$ cat src/rtl/lid_reg_write_source.sv
// Transmitter side of a latency-insensitive VALID/CONSUMED write link: a small
// FIFO whose head is offered as one token on paired data and enable channels.
module lid_reg_write_source #(
  parameter int width = 1,
  parameter int depth = 4
) (
  input  logic                              CLK,
  input  logic                              RST_N,
  input  logic [((width > 0) ? width : 1)-1:0] ENQ_DATA,
  input  logic                              ENQ_EN,
  input  logic                              ENQ_VALID,
  output logic                              ENQ_RDY,
  output logic [((width > 0) ? width : 1)-1:0] OUT_WRITE,
  output logic                              OUT_WRITE_VALID,
  input  logic                              OUT_WRITE_CONSUMED,
  output logic                              OUT_EN_WRITE,
  output logic                              OUT_EN_WRITE_VALID,
  input  logic                              OUT_EN_WRITE_CONSUMED,
  output logic [$clog2(depth):0]            COUNT
);

  localparam int DW = (width > 0) ? width : 1;
  localparam int AW = $clog2(depth);
  localparam logic [AW:0] FULL_CNT = (AW+1)'(depth);

  logic [AW-1:0]    r_wr_ptr;
  logic [AW-1:0]    r_rd_ptr;
  logic [AW:0]      r_count;
  logic             r_wdone;
  logic             r_edone;
  logic [depth-1:0] r_en_mem;

  logic w_non_empty;
  logic w_enq_fire;
  logic w_whit;
  logic w_ehit;
  logic w_retire;

  assign w_non_empty = (r_count != '0);
  assign ENQ_RDY     = (r_count != FULL_CNT);
  assign w_enq_fire  = ENQ_VALID && ENQ_RDY;
  assign COUNT       = r_count;

  assign OUT_EN_WRITE_VALID = w_non_empty && !r_edone;
  assign OUT_EN_WRITE       = r_en_mem[r_rd_ptr];
  assign w_ehit             = OUT_EN_WRITE_VALID && OUT_EN_WRITE_CONSUMED;

  generate
    if (width > 0) begin : g_data
      logic [DW-1:0] r_data_mem [depth];

      always_ff @(posedge CLK) begin
        if (w_enq_fire) r_data_mem[r_wr_ptr] <= ENQ_DATA;
      end

      assign OUT_WRITE       = r_data_mem[r_rd_ptr];
      assign OUT_WRITE_VALID = w_non_empty && !r_wdone;
      assign w_whit          = OUT_WRITE_VALID && OUT_WRITE_CONSUMED;
    end else begin : g_nodata
      // Enable-only link: the data channel is always "consumed" for any head.
      assign OUT_WRITE       = '0;
      assign OUT_WRITE_VALID = 1'b1;
      assign w_whit          = w_non_empty;
    end
  endgenerate

  assign w_retire = w_non_empty && (r_wdone || w_whit) && (r_edone || w_ehit);

  // Storage is intentionally unreset; only pointers, count and sticky bits are.
  always_ff @(posedge CLK) begin
    if (w_enq_fire) r_en_mem[r_wr_ptr] <= ENQ_EN;
  end

  always_ff @(posedge CLK or negedge RST_N) begin
    if (!RST_N) begin
      r_wr_ptr <= '0;
      r_rd_ptr <= '0;
      r_count  <= '0;
      r_wdone  <= 1'b0;
      r_edone  <= 1'b0;
    end else begin
      if (w_enq_fire) r_wr_ptr <= r_wr_ptr + AW'(1);
      if (w_retire)   r_rd_ptr <= r_rd_ptr + AW'(1);

      if (w_enq_fire && !w_retire)      r_count <= r_count + (AW+1)'(1);
      else if (!w_enq_fire && w_retire) r_count <= r_count - (AW+1)'(1);

      // Sticky done bits hold a channel silent until its sibling catches up.
      if (w_retire) begin
        r_wdone <= 1'b0;
        r_edone <= 1'b0;
      end else begin
        r_wdone <= r_wdone | w_whit;
        r_edone <= r_edone | w_ehit;
      end
    end
  end

endmodule

$ cat config.mk
export PLATFORM = ihp-sg13g2
export DESIGN_NAME = lid_reg_write_source
export DESIGN_NICKNAME = d
export VERILOG_FILES = /design/src/rtl/lid_reg_write_source.sv
export SDC_FILE = /design/constraint.sdc
export NUM_CORES = 1
export LEC_CHECK = 0
export BUFFER_PORTS_ARGS = -buffer_cell sg13g2_buf_2
export CORE_UTILIZATION = 38
export DETAILED_ROUTE_END_ITERATION = 7
export RECOVER_POWER = 25
export SETUP_SLACK_MARGIN = 0.15
export SYNTH_ARGS = -nofsm -noshare
export SYNTH_HDL_FRONTEND = slang
export SYNTH_SLANG_ARGS = --single-unit
$ cat constraint.sdc
create_clock -name CLK -period 0.9 [get_ports CLK]
set_clock_uncertainty 0.1 [all_clocks]
set_input_delay 0.18 -clock CLK [delete_from_list [all_inputs] [get_ports CLK]]
set_output_delay 0.18 -clock CLK [all_outputs]
set_load 0.01 [all_outputs]
==> results of run 1 <==
## per-stage QoR
| step | util [%] | cells |
|---|---|---|
| finish | 60.7 | 143 |
| global route | 60.7 | 143 |
| CTS | 55.3 | 135 |
| detailed placement | 47.9 | 115 |
| global placement | 47.9 | 115 |
| floorplan | - | 89 |
## where the power goes
group | internal [W] | switching [W]
clock | 0.000120 | 0.000172
combinational | 0.00113 | 0.000664
sequential | 0.00158 | 0.000210
total | 0.00283 | 0.00105
## worst paths after layout
check	startpoint	to	slack, ns
worst min-delay path	ENQ_EN	r_en_mem[0]$_DFFE_PP_	0.10
min in group asynchronous	RST_N	COUNT[0]$_DFFE_PN0P_	0.21
worst min register to register	r_wr_ptr[1]$_DFFE_PN0P_	r_wr_ptr[1]$_DFFE_PN0P_	0.21
max in group asynchronous	RST_N	COUNT[2]$_DFFE_PN0P_	0.35
worst max-delay path	r_rd_ptr[0]$_DFFE_PN0P_	OUT_EN_WRITE	-0.11
worst max register to register	COUNT[0]$_DFFE_PN0P_	r_wdone$_DFF_PN0_	-0.10
## routing by layer
layer	vias up	GRT usage, %	share of wire [%]
Metal2	318	12.8	58
Metal3	21	6.49	39
Metal1	416	-	-
Metal4	0	0	3.0
Metal5	-	0	0
## cell type report
cell class	count	area share, %
sequential	17	36.0
multi-input combinational	58	32.3
timing repair buffer	47	25.4
tie	8	2.48
clock buffer	5	1.94
inverter	5	1.16
clock inverter	3	0.697
## cells in the mapped netlist
library cell / count
nor4_1: 1
or2_2: 2
nand2b_1: 1
buf_4: 1
xnor2_1: 4
tiehi: 1
inv_1: 5
a21oi_1: 5
nor2_1: 7
nand3_1: 2
nand2_2: 1
a221oi_1: 1
mux2_1: 8
mux4_1: 2
nor3_1: 3
and4_1: 1
dfrbpq_1: 17
and2_1: 3
nand4_1: 3
nor2b_1: 2
nand2_1: 5
nor2_2: 2
o21ai_1: 4
a22oi_1: 1
## what timing repair did
| action | in CTS | in global routing |
|---|---|---|
| pin swaps | 11 | 5 |
| cloned | 0 | 0 |
| endpoints found under the setup margin | 25 | 25 |
| gates resized for setup | 20 | 16 |
| setup buffers | 12 | 8 |
## registers in the layout, summed over array words and instances (netlist names)
| register | count |
|---|---|
| g_data.r_data_mem | 4 |
| r_en_mem | 4 |
| COUNT | 3 |
| r_rd_ptr | 2 |
| r_wr_ptr | 2 |
| r_edone | 1 |
| r_wdone | 1 |
## cell families after synthesis
group	synth area share (%)
mux	14.1
other cells	0.463
compound gates	6.83
buf+inv	2.66
flops	53.1
simple gates	19.1
xor+xnor	3.70
==> results.py, run 1 <==
metrics = {
    "global_route": {
        "grt_pass1_vias": 765,
        "grt_pass1_wl_um": 4700,
        "antenna_found_initial": 0,
        "overflow": 0,
        "track_usage_pct": 4.61,
        "grt_max_degree": 8,
    },
    "cells_and_area": {
        "multi_input_area_um2": 757,
        "fin_nets": 149,
        "layout-drive-gt1-share_pct": 39.9,
        "area_delta_synth_final_pct": 49.4,
        "diodes": 0,
        "seqCellArea_um2": 844,
        "final_common_cell": "buf_2",
        "final_area_um2": 2340,
        "layout_common_cells": "22 x buf_2, 19 x buf_1, 11 x dfrbpq_1",
        "num-fill-cells": 200,
    },
    "outcome": {
        "status": "finished, violations left",
        "violations": "setup timing",
    },
    "worst_setup_path": {
        "cp.arrival_ns": 0.73,
        "max_stage_delay_ns": 0.23,
        "crit_cells": 2,
        "critPathBufInv": 1,
        "reg2reg_depth": 7,
        "crit_required_ns": 0.62,
        "cp_slowest_cell": "dfrbpq_2",
        "worstSetupEndpointType": "primary output",
        "cp_max_fo": 3,
        "crit_type": "register to primary output",
        "start_kind": "register",
        "critPathTopFamily": "flip-flops",
        "path_cells": "mux4_1, buf_2",
    },
    "cts": {
        "cts_buffers": 5,
        "clk_latency_ns": 0.19,
        "cts_tree": "done",
        "cts.sinks": 17,
        "path_clk_slew_ns": 0.06,
        "cts_hold_buf": 0,
        "htreeDepth": 2,
        "root_buffer": "buf_2",
        "clockBufferDepth": 2,
    },
    "detailed_routing": {
        "ant_nets": 0,
        "routed_via_density": 5.28,
        "wl_metal3_um": 1170,
        "route.detailed.drc": 0,
        "drt_iter0_markers": 18,
        "drt_pass1_iterations": 4,
        "via_count": 755,
        "wl_per_cell_um": 21.2,
        "wl_metal4_um": 91,
        "wirelength_um": 3030,
        "drt-metal2-wl_um": 1760,
    },
    "yosys": {
        "synth_seq_cells": 17,
        "synth_warnings": 1,
        "synth_largest_area_cell": "dfrbpq_1",
        "syn_inst": 82,
        "yosysTopAreaCellShare_pct": 53.1,
        "syn-mean-instance-area_um2": 19.1,
        "ys_seq_area_share_pct": 53.1,
        "synth_area_um2": 1570,
        "synth_area_leaders": "dfrbpq_1 53%, mux2_1 9.3%, mux4_1 4.9%",
        "ys_types": 24,
    },
    "sta": {
        "whs_ns": 0.101,
        "slew_headroom_pct": 92.4,
        "drv_fanout": 0,
        "worst_pin_slew_ns": 0.190,
        "final-hold-violation-count": 0,
        "worst_slack_ns": -0.115,
        "final.min_clock_period_ns": 1.01,
        "fin_tns_setup_ns": -1.22,
        "drv_slew": 0,
        "setup_viol": 24,
        "period_share_pct": 113,
        "rsz0062_at_grt": "yes",
        "timing.fmax_ghz": 0.985,
    },
    "die": {
        "die_area_um2": 9850,
        "n_tap_cell": 0,
        "num_rows": 16,
        "start_util_pct": 40.6,
        "num_io_pins": 15,
        "die_y_um": 99.2,
        "fp.coreArea_um2": 3860,
        "fp.dieW_um": 99.2,
    },
    "min_path": {
        "min_path_cells": 2,
        "hold_path.class": "input pin to register",
    },
    "pwr": {
        "ir_drop_mv": 10.6,
        "p_total_w": 0.00387,
        "power_density_nw_per_um2": 1650,
        "leakage_nw": 114,
    },
    "flow_run": {
        "drv_cap": 0,
    },
    "placed_design": {
        "portBuffers": 14,
        "hpwlAfterDp_um": 2000,
        "dpl_cell_area_um2": 1850,
        "place_ws_ns": -0.0244,
        "gp_congestion": 0.490,
    },
}
No activity file was read; power rests on OpenSTA's default activity.
==> run 2: changes to the inputs <==
--- a/config.mk
+++ b/config.mk
@@ -10,6 +10,8 @@
 export DETAILED_ROUTE_END_ITERATION = 7
 export RECOVER_POWER = 25
 export SETUP_SLACK_MARGIN = 0.15
+export SKIP_CTS_REPAIR_TIMING = 1
+export SLEW_MARGIN = 20
 export SYNTH_ARGS = -nofsm -noshare
 export SYNTH_HDL_FRONTEND = slang
 export SYNTH_SLANG_ARGS = --single-unit
==> run 2 against run 1 <==
The flow still finishes with violations (setup timing). Total power down 9.9%. Setup slack better by 0.0033 ns. Register-to-register slack better by 0.06 ns. Global-route usage down 0.49 points. Combinational power down 21%. Non-clock buffer count down 9. Clock-buffer cell count unchanged. Maximum frequency up 0.33%. Cell count down 6.3%. Critical path depth unchanged. Sequential cell count unchanged.
==> results.py, run 2 (synthesis results as in run 1) <==
metrics = {
    "outcome": {
        "status": "finished, violations left",
        "violations": "setup timing",
    },
    "placed_design": {
        "place_ws_ns": -0.0244,
        "portBuffers": 14,
        "hpwlAfterDp_um": 2000,
        "placedCellCount": 115,
        "gp_congestion": 0.490,
    },
    "die": {
        "num_io_pins": 15,
        "fp.dieW_um": 99.2,
        "n_tap_cell": 0,
        "die_y_um": 99.2,
        "die_area_um2": 9850,
        "num_rows": 16,
        "start_util_pct": 40.6,
        "fp.coreArea_um2": 3860,
    },
    "detailed_routing": {
        "drt_pass1_iterations": 4,
        "drt_iter0_markers": 10,
        "wl_per_cell_um": 20.6,
        "route.detailed.drc": 0,
        "wirelength_um": 2760,
        "ant_nets": 0,
        "via_count": 708,
        "routed_via_density": 5.28,
    },
    "global_route": {
        "track_usage_pct": 4.12,
        "grt_max_degree": 8,
        "overflow": 0,
        "grt_pass1_vias": 702,
        "antenna_found_initial": 0,
        "grt_pass1_wl_um": 4180,
    },
    "sta": {
        "drv_slew": 0,
        "slew_headroom_pct": 92.6,
        "final-hold-violation-count": 0,
        "drv_fanout": 0,
        "final.min_clock_period_ns": 1.01,
        "timing.fmax_ghz": 0.989,
        "worst_pin_slew_ns": 0.184,
        "rsz0062_at_grt": "yes",
        "period_share_pct": 112,
        "setup_viol": 16,
        "worst_slack_ns": -0.111,
    },
    "worst_setup_path": {
        "cp_max_fo": 3,
        "max_stage_delay_ns": 0.23,
        "path_cells": "mux4_1, buf_2",
        "crit_required_ns": 0.62,
        "crit_cells": 2,
        "crit_type": "register to primary output",
        "cp.arrival_ns": 0.73,
        "cp_slowest_cell": "dfrbpq_2",
        "critPathBufInv": 1,
        "reg2reg_depth": 6,
        "start_kind": "register",
        "worstSetupEndpointType": "primary output",
        "critPathTopFamily": "flip-flops",
    },
    "cts": {
        "htreeDepth": 2,
        "root_buffer": "buf_2",
        "path_clk_slew_ns": 0.06,
        "clk_latency_ns": 0.19,
        "cts.sinks": 17,
        "cts_tree": "done",
        "clockBufferDepth": 2,
        "cts_buffers": 5,
    },
    "cells_and_area": {
        "fin_nets": 140,
        "diodes": 0,
        "area_delta_synth_final_pct": 36.8,
        "final_common_cell": "buf_2",
        "layout_common_cells": "21 x buf_2, 16 x buf_1, 11 x dfrbpq_1",
        "layout-drive-gt1-share_pct": 38.1,
        "final_cells": 134,
        "num-fill-cells": 211,
    },
    "pwr": {
        "leakage_nw": 122,
        "power_density_nw_per_um2": 1630,
        "p_total_w": 0.00349,
        "ir_drop_mv": 11.4,
    },
    "min_path": {
        "min_path_cells": 2,
        "hold_path.class": "input pin to register",
    },
    "flow_run": {
        "drv_cap": 0,
    },
}
-- run 2: path summary, 6_finish.rpt --
path	slack, ns	to	startpoint
worst max-delay path	-0.11	OUT_EN_WRITE	r_rd_ptr[0]$_DFFE_PN0P_
max in group asynchronous	0.35	COUNT[2]$_DFFE_PN0P_	RST_N
worst min register to register	0.21	r_wr_ptr[1]$_DFFE_PN0P_	r_wr_ptr[1]$_DFFE_PN0P_
worst max register to register	-0.04	g_data.r_data_mem[3]$_DFFE_PP_	COUNT[1]$_DFFE_PN0P_
worst min-delay path	0.10	r_en_mem[0]$_DFFE_PP_	ENQ_EN
min in group asynchronous	0.20	COUNT[0]$_DFFE_PN0P_	RST_N
-- run 2: stage by stage --
step	hold slack (ns)	area [µm²]	util [%]	setup TNS, ns
after global placement	0.193	1850	47.9	-0.0174
after floorplan	0.177	1640	-	0
final	0.104	2140	55.5	-0.716
after CTS	0.0985	1910	49.5	-0.774
after detailed placement	0.197	1850	47.9	-0.0329
after global routing	0.0881	2140	55.5	-1.65
-- run 2: layer usage --
metal / vias to the layer above / global-route usage [%] / wire, µm
Metal1: 395 / - / -
Metal2: 300 / 10.9 / 1620
Metal3: 13 / 6.18 / 1090
Metal4: 0 / 0 / 57
Metal5: - / 0 / 0
-- run 2: worst register-to-register path: cells and delay by family (launching register included) --
kind / cells / stage delay (ns)
buffers and inverters: 2 / 0.18
DFF: 1 / 0.21
muxes: 1 / 0.15
and+or+nand+nor: 3 / 0.18
-- run 2: power breakdown --
| part | switching [W] | internal, W |
|---|---|---|
| logic | 0.000581 | 0.000848 |
| clock network | 0.000171 | 0.000120 |
| registers | 0.000194 | 0.00158 |
| total | 0.000946 | 0.00254 |
-- run 2: cell type report --
class                   count  area, µm²  share of cell area, %
clock buffers               5       45.4                   2.12
clock inverters             3       16.3                  0.761
inverters                   5       27.2                   1.27
multi-input cells          58        751                   35.0
flip-flops and latches     17        844                   39.3
tie cells                   8       58.1                   2.71
repair buffers             38        403                   18.8
==> run 3: changes to the inputs <==
--- a/config.mk
+++ b/config.mk
@@ -5,6 +5,7 @@
 export SDC_FILE = /design/constraint.sdc
 export NUM_CORES = 1
 export LEC_CHECK = 0
+export ABC_AREA = 1
 export BUFFER_PORTS_ARGS = -buffer_cell sg13g2_buf_2
 export CORE_UTILIZATION = 38
 export DETAILED_ROUTE_END_ITERATION = 7
==> run 3 against run 2 <==
The run still ends with setup timing unresolved. Combinational power is 5% lower. Maximum frequency is 4.8% lower. Clock-buffer cell count stayed put. Hold slack worse by 0.046 ns. First-iteration DRC count grew to 4.0 times the previous value. Sequential cell count stayed put. Synthesized cell count is 16% higher. Critical endpoint is now COUNT[0]$_DFFE_PN0P_.
==> results.py, run 3 <==
metrics = {
    "outcome": {
        "status": "finished, violations left",
        "violations": "setup timing",
    },
    "sta": {
        "whs_ns": 0.0575,
        "worst_slack_ns": -0.163,
        "timing.fmax_ghz": 0.941,
        "final.min_clock_period_ns": 1.06,
        "period_share_pct": 118,
        "slew_headroom_pct": 90.5,
        "worst_pin_slew_ns": 0.238,
        "drv_fanout": 0,
        "rsz0062_at_grt": "yes",
        "drv_slew": 0,
        "setup_viol": 22,
        "final-hold-violation-count": 0,
    },
    "yosys": {
        "synth_most_common_cell": "dfrbpq_1",
        "ys_seq_area_share_pct": 54.9,
        "synth_seq_cells": 17,
        "ys_types": 17,
        "synth_largest_area_cell": "dfrbpq_1",
        "synth_warnings": 1,
        "ys_top_cells_by_count": "17 x dfrbpq_1, 16 x nand2_1, 11 x inv_1",
        "syn-mean-instance-area_um2": 16.0,
        "synth_area_leaders": "dfrbpq_1 55%, nand2_1 7.7%, nand2_2 6.5%",
        "synth_ff_type": "dfrbpq_1",
        "syn_inst": 95,
        "yosysTopAreaCellShare_pct": 54.9,
        "synth_area_um2": 1520,
    },
    "die": {
        "die_y_um": 98.2,
        "num_rows": 16,
        "n_tap_cell": 0,
        "fp.dieW_um": 98.2,
        "die_area_um2": 9640,
        "start_util_pct": 39.9,
        "fp.coreArea_um2": 3800,
        "num_io_pins": 15,
    },
    "worst_setup_path": {
        "cp_common_cell": "nand2_2",
        "cp.arrival_ns": 1.04,
        "critPathBufInv": 2,
        "r2r_end": "COUNT[0]$_DFFE_PN0P_",
        "cp_max_fo": 5,
        "max_stage_delay_ns": 0.21,
        "critPathTopFamily": "simple AND/OR/NAND/NOR gates",
        "start_kind": "register",
        "cp_slowest_cell": "dfrbpq_2",
        "reg2reg_depth": 8,
        "timing.rr.start": "COUNT[0]$_DFFE_PN0P_",
        "worstSetupEndpointType": "register",
        "r2r_slack_ns": -0.16,
        "path_cells": "nor2_2, buf_2, a22oi_1, nand2_2, inv_2, nand2_2, nand2_2, xor2_1",
        "crit_type": "register to register",
        "crit_required_ns": 0.88,
        "crit_cells": 8,
    },
    "global_route": {
        "antenna_found_initial": 0,
        "grt_pass1_vias": 751,
        "grt_max_degree": 9,
        "track_usage_pct": 4.22,
        "overflow": 0,
        "grt_pass1_wl_um": 4260,
    },
    "placed_design": {
        "gp_congestion": 0.436,
        "placedCellCount": 133,
        "place_ws_ns": -0.114,
        "portBuffers": 14,
        "hpwlAfterDp_um": 1910,
    },
    "cts": {
        "root_buffer": "buf_2",
        "cts_buffers": 5,
        "cts_tree": "done",
        "htreeDepth": 2,
        "clockBufferDepth": 2,
        "clk_latency_ns": 0.19,
        "path_clk_slew_ns": 0.07,
        "cts.sinks": 17,
    },
    "pwr": {
        "switchingPower_w": 0.00105,
        "comb_power_share_pct": 40.0,
        "p_total_w": 0.00340,
        "clkPwrFrac_pct": 8.7,
        "swShare_pct": 30.9,
        "pwr-share-seq_pct": 51.3,
        "leakage_nw": 117,
        "power_density_nw_per_um2": 1630,
        "ir_drop_mv": 13.1,
        "p_int_w": 0.00235,
    },
    "detailed_routing": {
        "wirelength_um": 2570,
        "drt_pass1_iterations": 4,
        "via_count": 734,
        "drt_iter0_markers": 40,
        "wl_metal4_um": 94,
        "drt-metal2-wl_um": 1470,
        "wl_per_cell_um": 16.8,
        "route.detailed.drc": 0,
        "ant_nets": 0,
        "routed_via_density": 4.80,
        "top_layer_used": "Metal4",
        "wl_metal3_um": 1010,
    },
    "cells_and_area": {
        "num-fill-cells": 222,
        "diodes": 0,
        "layout-drive-gt1-share_pct": 40.5,
        "layout_common_cells": "24 x buf_1, 22 x buf_2, 17 x nand2_2",
        "multi_input_area_um2": 660,
        "final_cells": 153,
        "fin_nets": 159,
        "final_common_cell": "buf_1",
        "seqCellArea_um2": 842,
        "area_delta_synth_final_pct": 37.6,
    },
    "min_path": {
        "hold_path.class": "input pin to async pin",
    },
    "flow_run": {
        "drv_cap": 0,
    },
}
## run 3: cell types whose count changed after synthesis, sizes merged, moves of 3 or more
cell	before	now
nand2	6	25
inv	5	14
nor2	9	6
mux2	8	0
nand3	2	6
and2	3	0
o21ai	4	8
nor3	3	0
## run 3: per-layer routing
metal	up-vias	GRT usage, %
Metal3	17	6.65
Metal2	292	10.7
Metal5	-	0
Metal4	0	0
Metal1	425	-
## run 3: power groups by stage
stage                     sequential, W  combinational (W)  clock, W
after floorplan                 0.00171           0.000685         0
after global routing            0.00178            0.00153  0.000355
final                           0.00175            0.00136  0.000295
after detailed placement        0.00171            0.00113         0
after CTS                       0.00169            0.00113  0.000309
after global placement          0.00171            0.00111         0
## run 3: kinds of logic after synthesis
family	synth area share [%]
other cells	0.479
xor+xnor	5.74
simple gates	23.0
buf+inv	5.38
compound gates	10.5
flops	54.9
## run 3: through the flow
| stage | cell area (µm²) | TNS [ns] | util [%] |
|---|---|---|---|
| after global placement | 1830 | -0.357 | 48.2 |
| after CTS | 1900 | -1.83 | 49.9 |
| after global routing | 2090 | -3.74 | 54.9 |
| after floorplan | 1580 | -0.323 | - |
| final | 2090 | -1.99 | 54.9 |
| after detailed placement | 1830 | -0.563 | 48.2 |
## run 3: how the worst max path moves through the flow
| stage | end | startpoint | slack (ns) |
|---|---|---|---|
| floorplan | COUNT[0]$_DFFE_PN0P_ | COUNT[1]$_DFFE_PN0P_ | -0.07 |
| global placement | COUNT[0]$_DFFE_PN0P_ | OUT_EN_WRITE_CONSUMED | -0.09 |
| detailed placement | COUNT[0]$_DFFE_PN0P_ | COUNT[2]$_DFFE_PN0P_ | -0.11 |
| CTS | OUT_WRITE_VALID | COUNT[1]$_DFFE_PN0P_ | -0.21 |
| global route | OUT_WRITE_VALID | COUNT[0]$_DFFE_PN0P_ | -0.23 |
| finish | COUNT[0]$_DFFE_PN0P_ | COUNT[0]$_DFFE_PN0P_ | -0.16 |
## run 3: layout make-up
cell class | count | area share [%]
tie | 8 | 2.78
timing repair buffer | 43 | 17.6
clock inverter | 3 | 0.783
clock buffer | 5 | 2.17
inverter | 14 | 4.70
multi-input combinational | 63 | 31.7
sequential | 17 | 40.3
## run 3: worst register-to-register path, stage by stage (launching register included)
cell and delay [ns]:
dfrbpq_2 0.21, nor2_2 0.05, buf_2 0.08, a22oi_1 0.14, nand2_2 0.12, inv_2 0.06
nand2_2 0.06, nand2_2 0.04, xor2_1 0.09
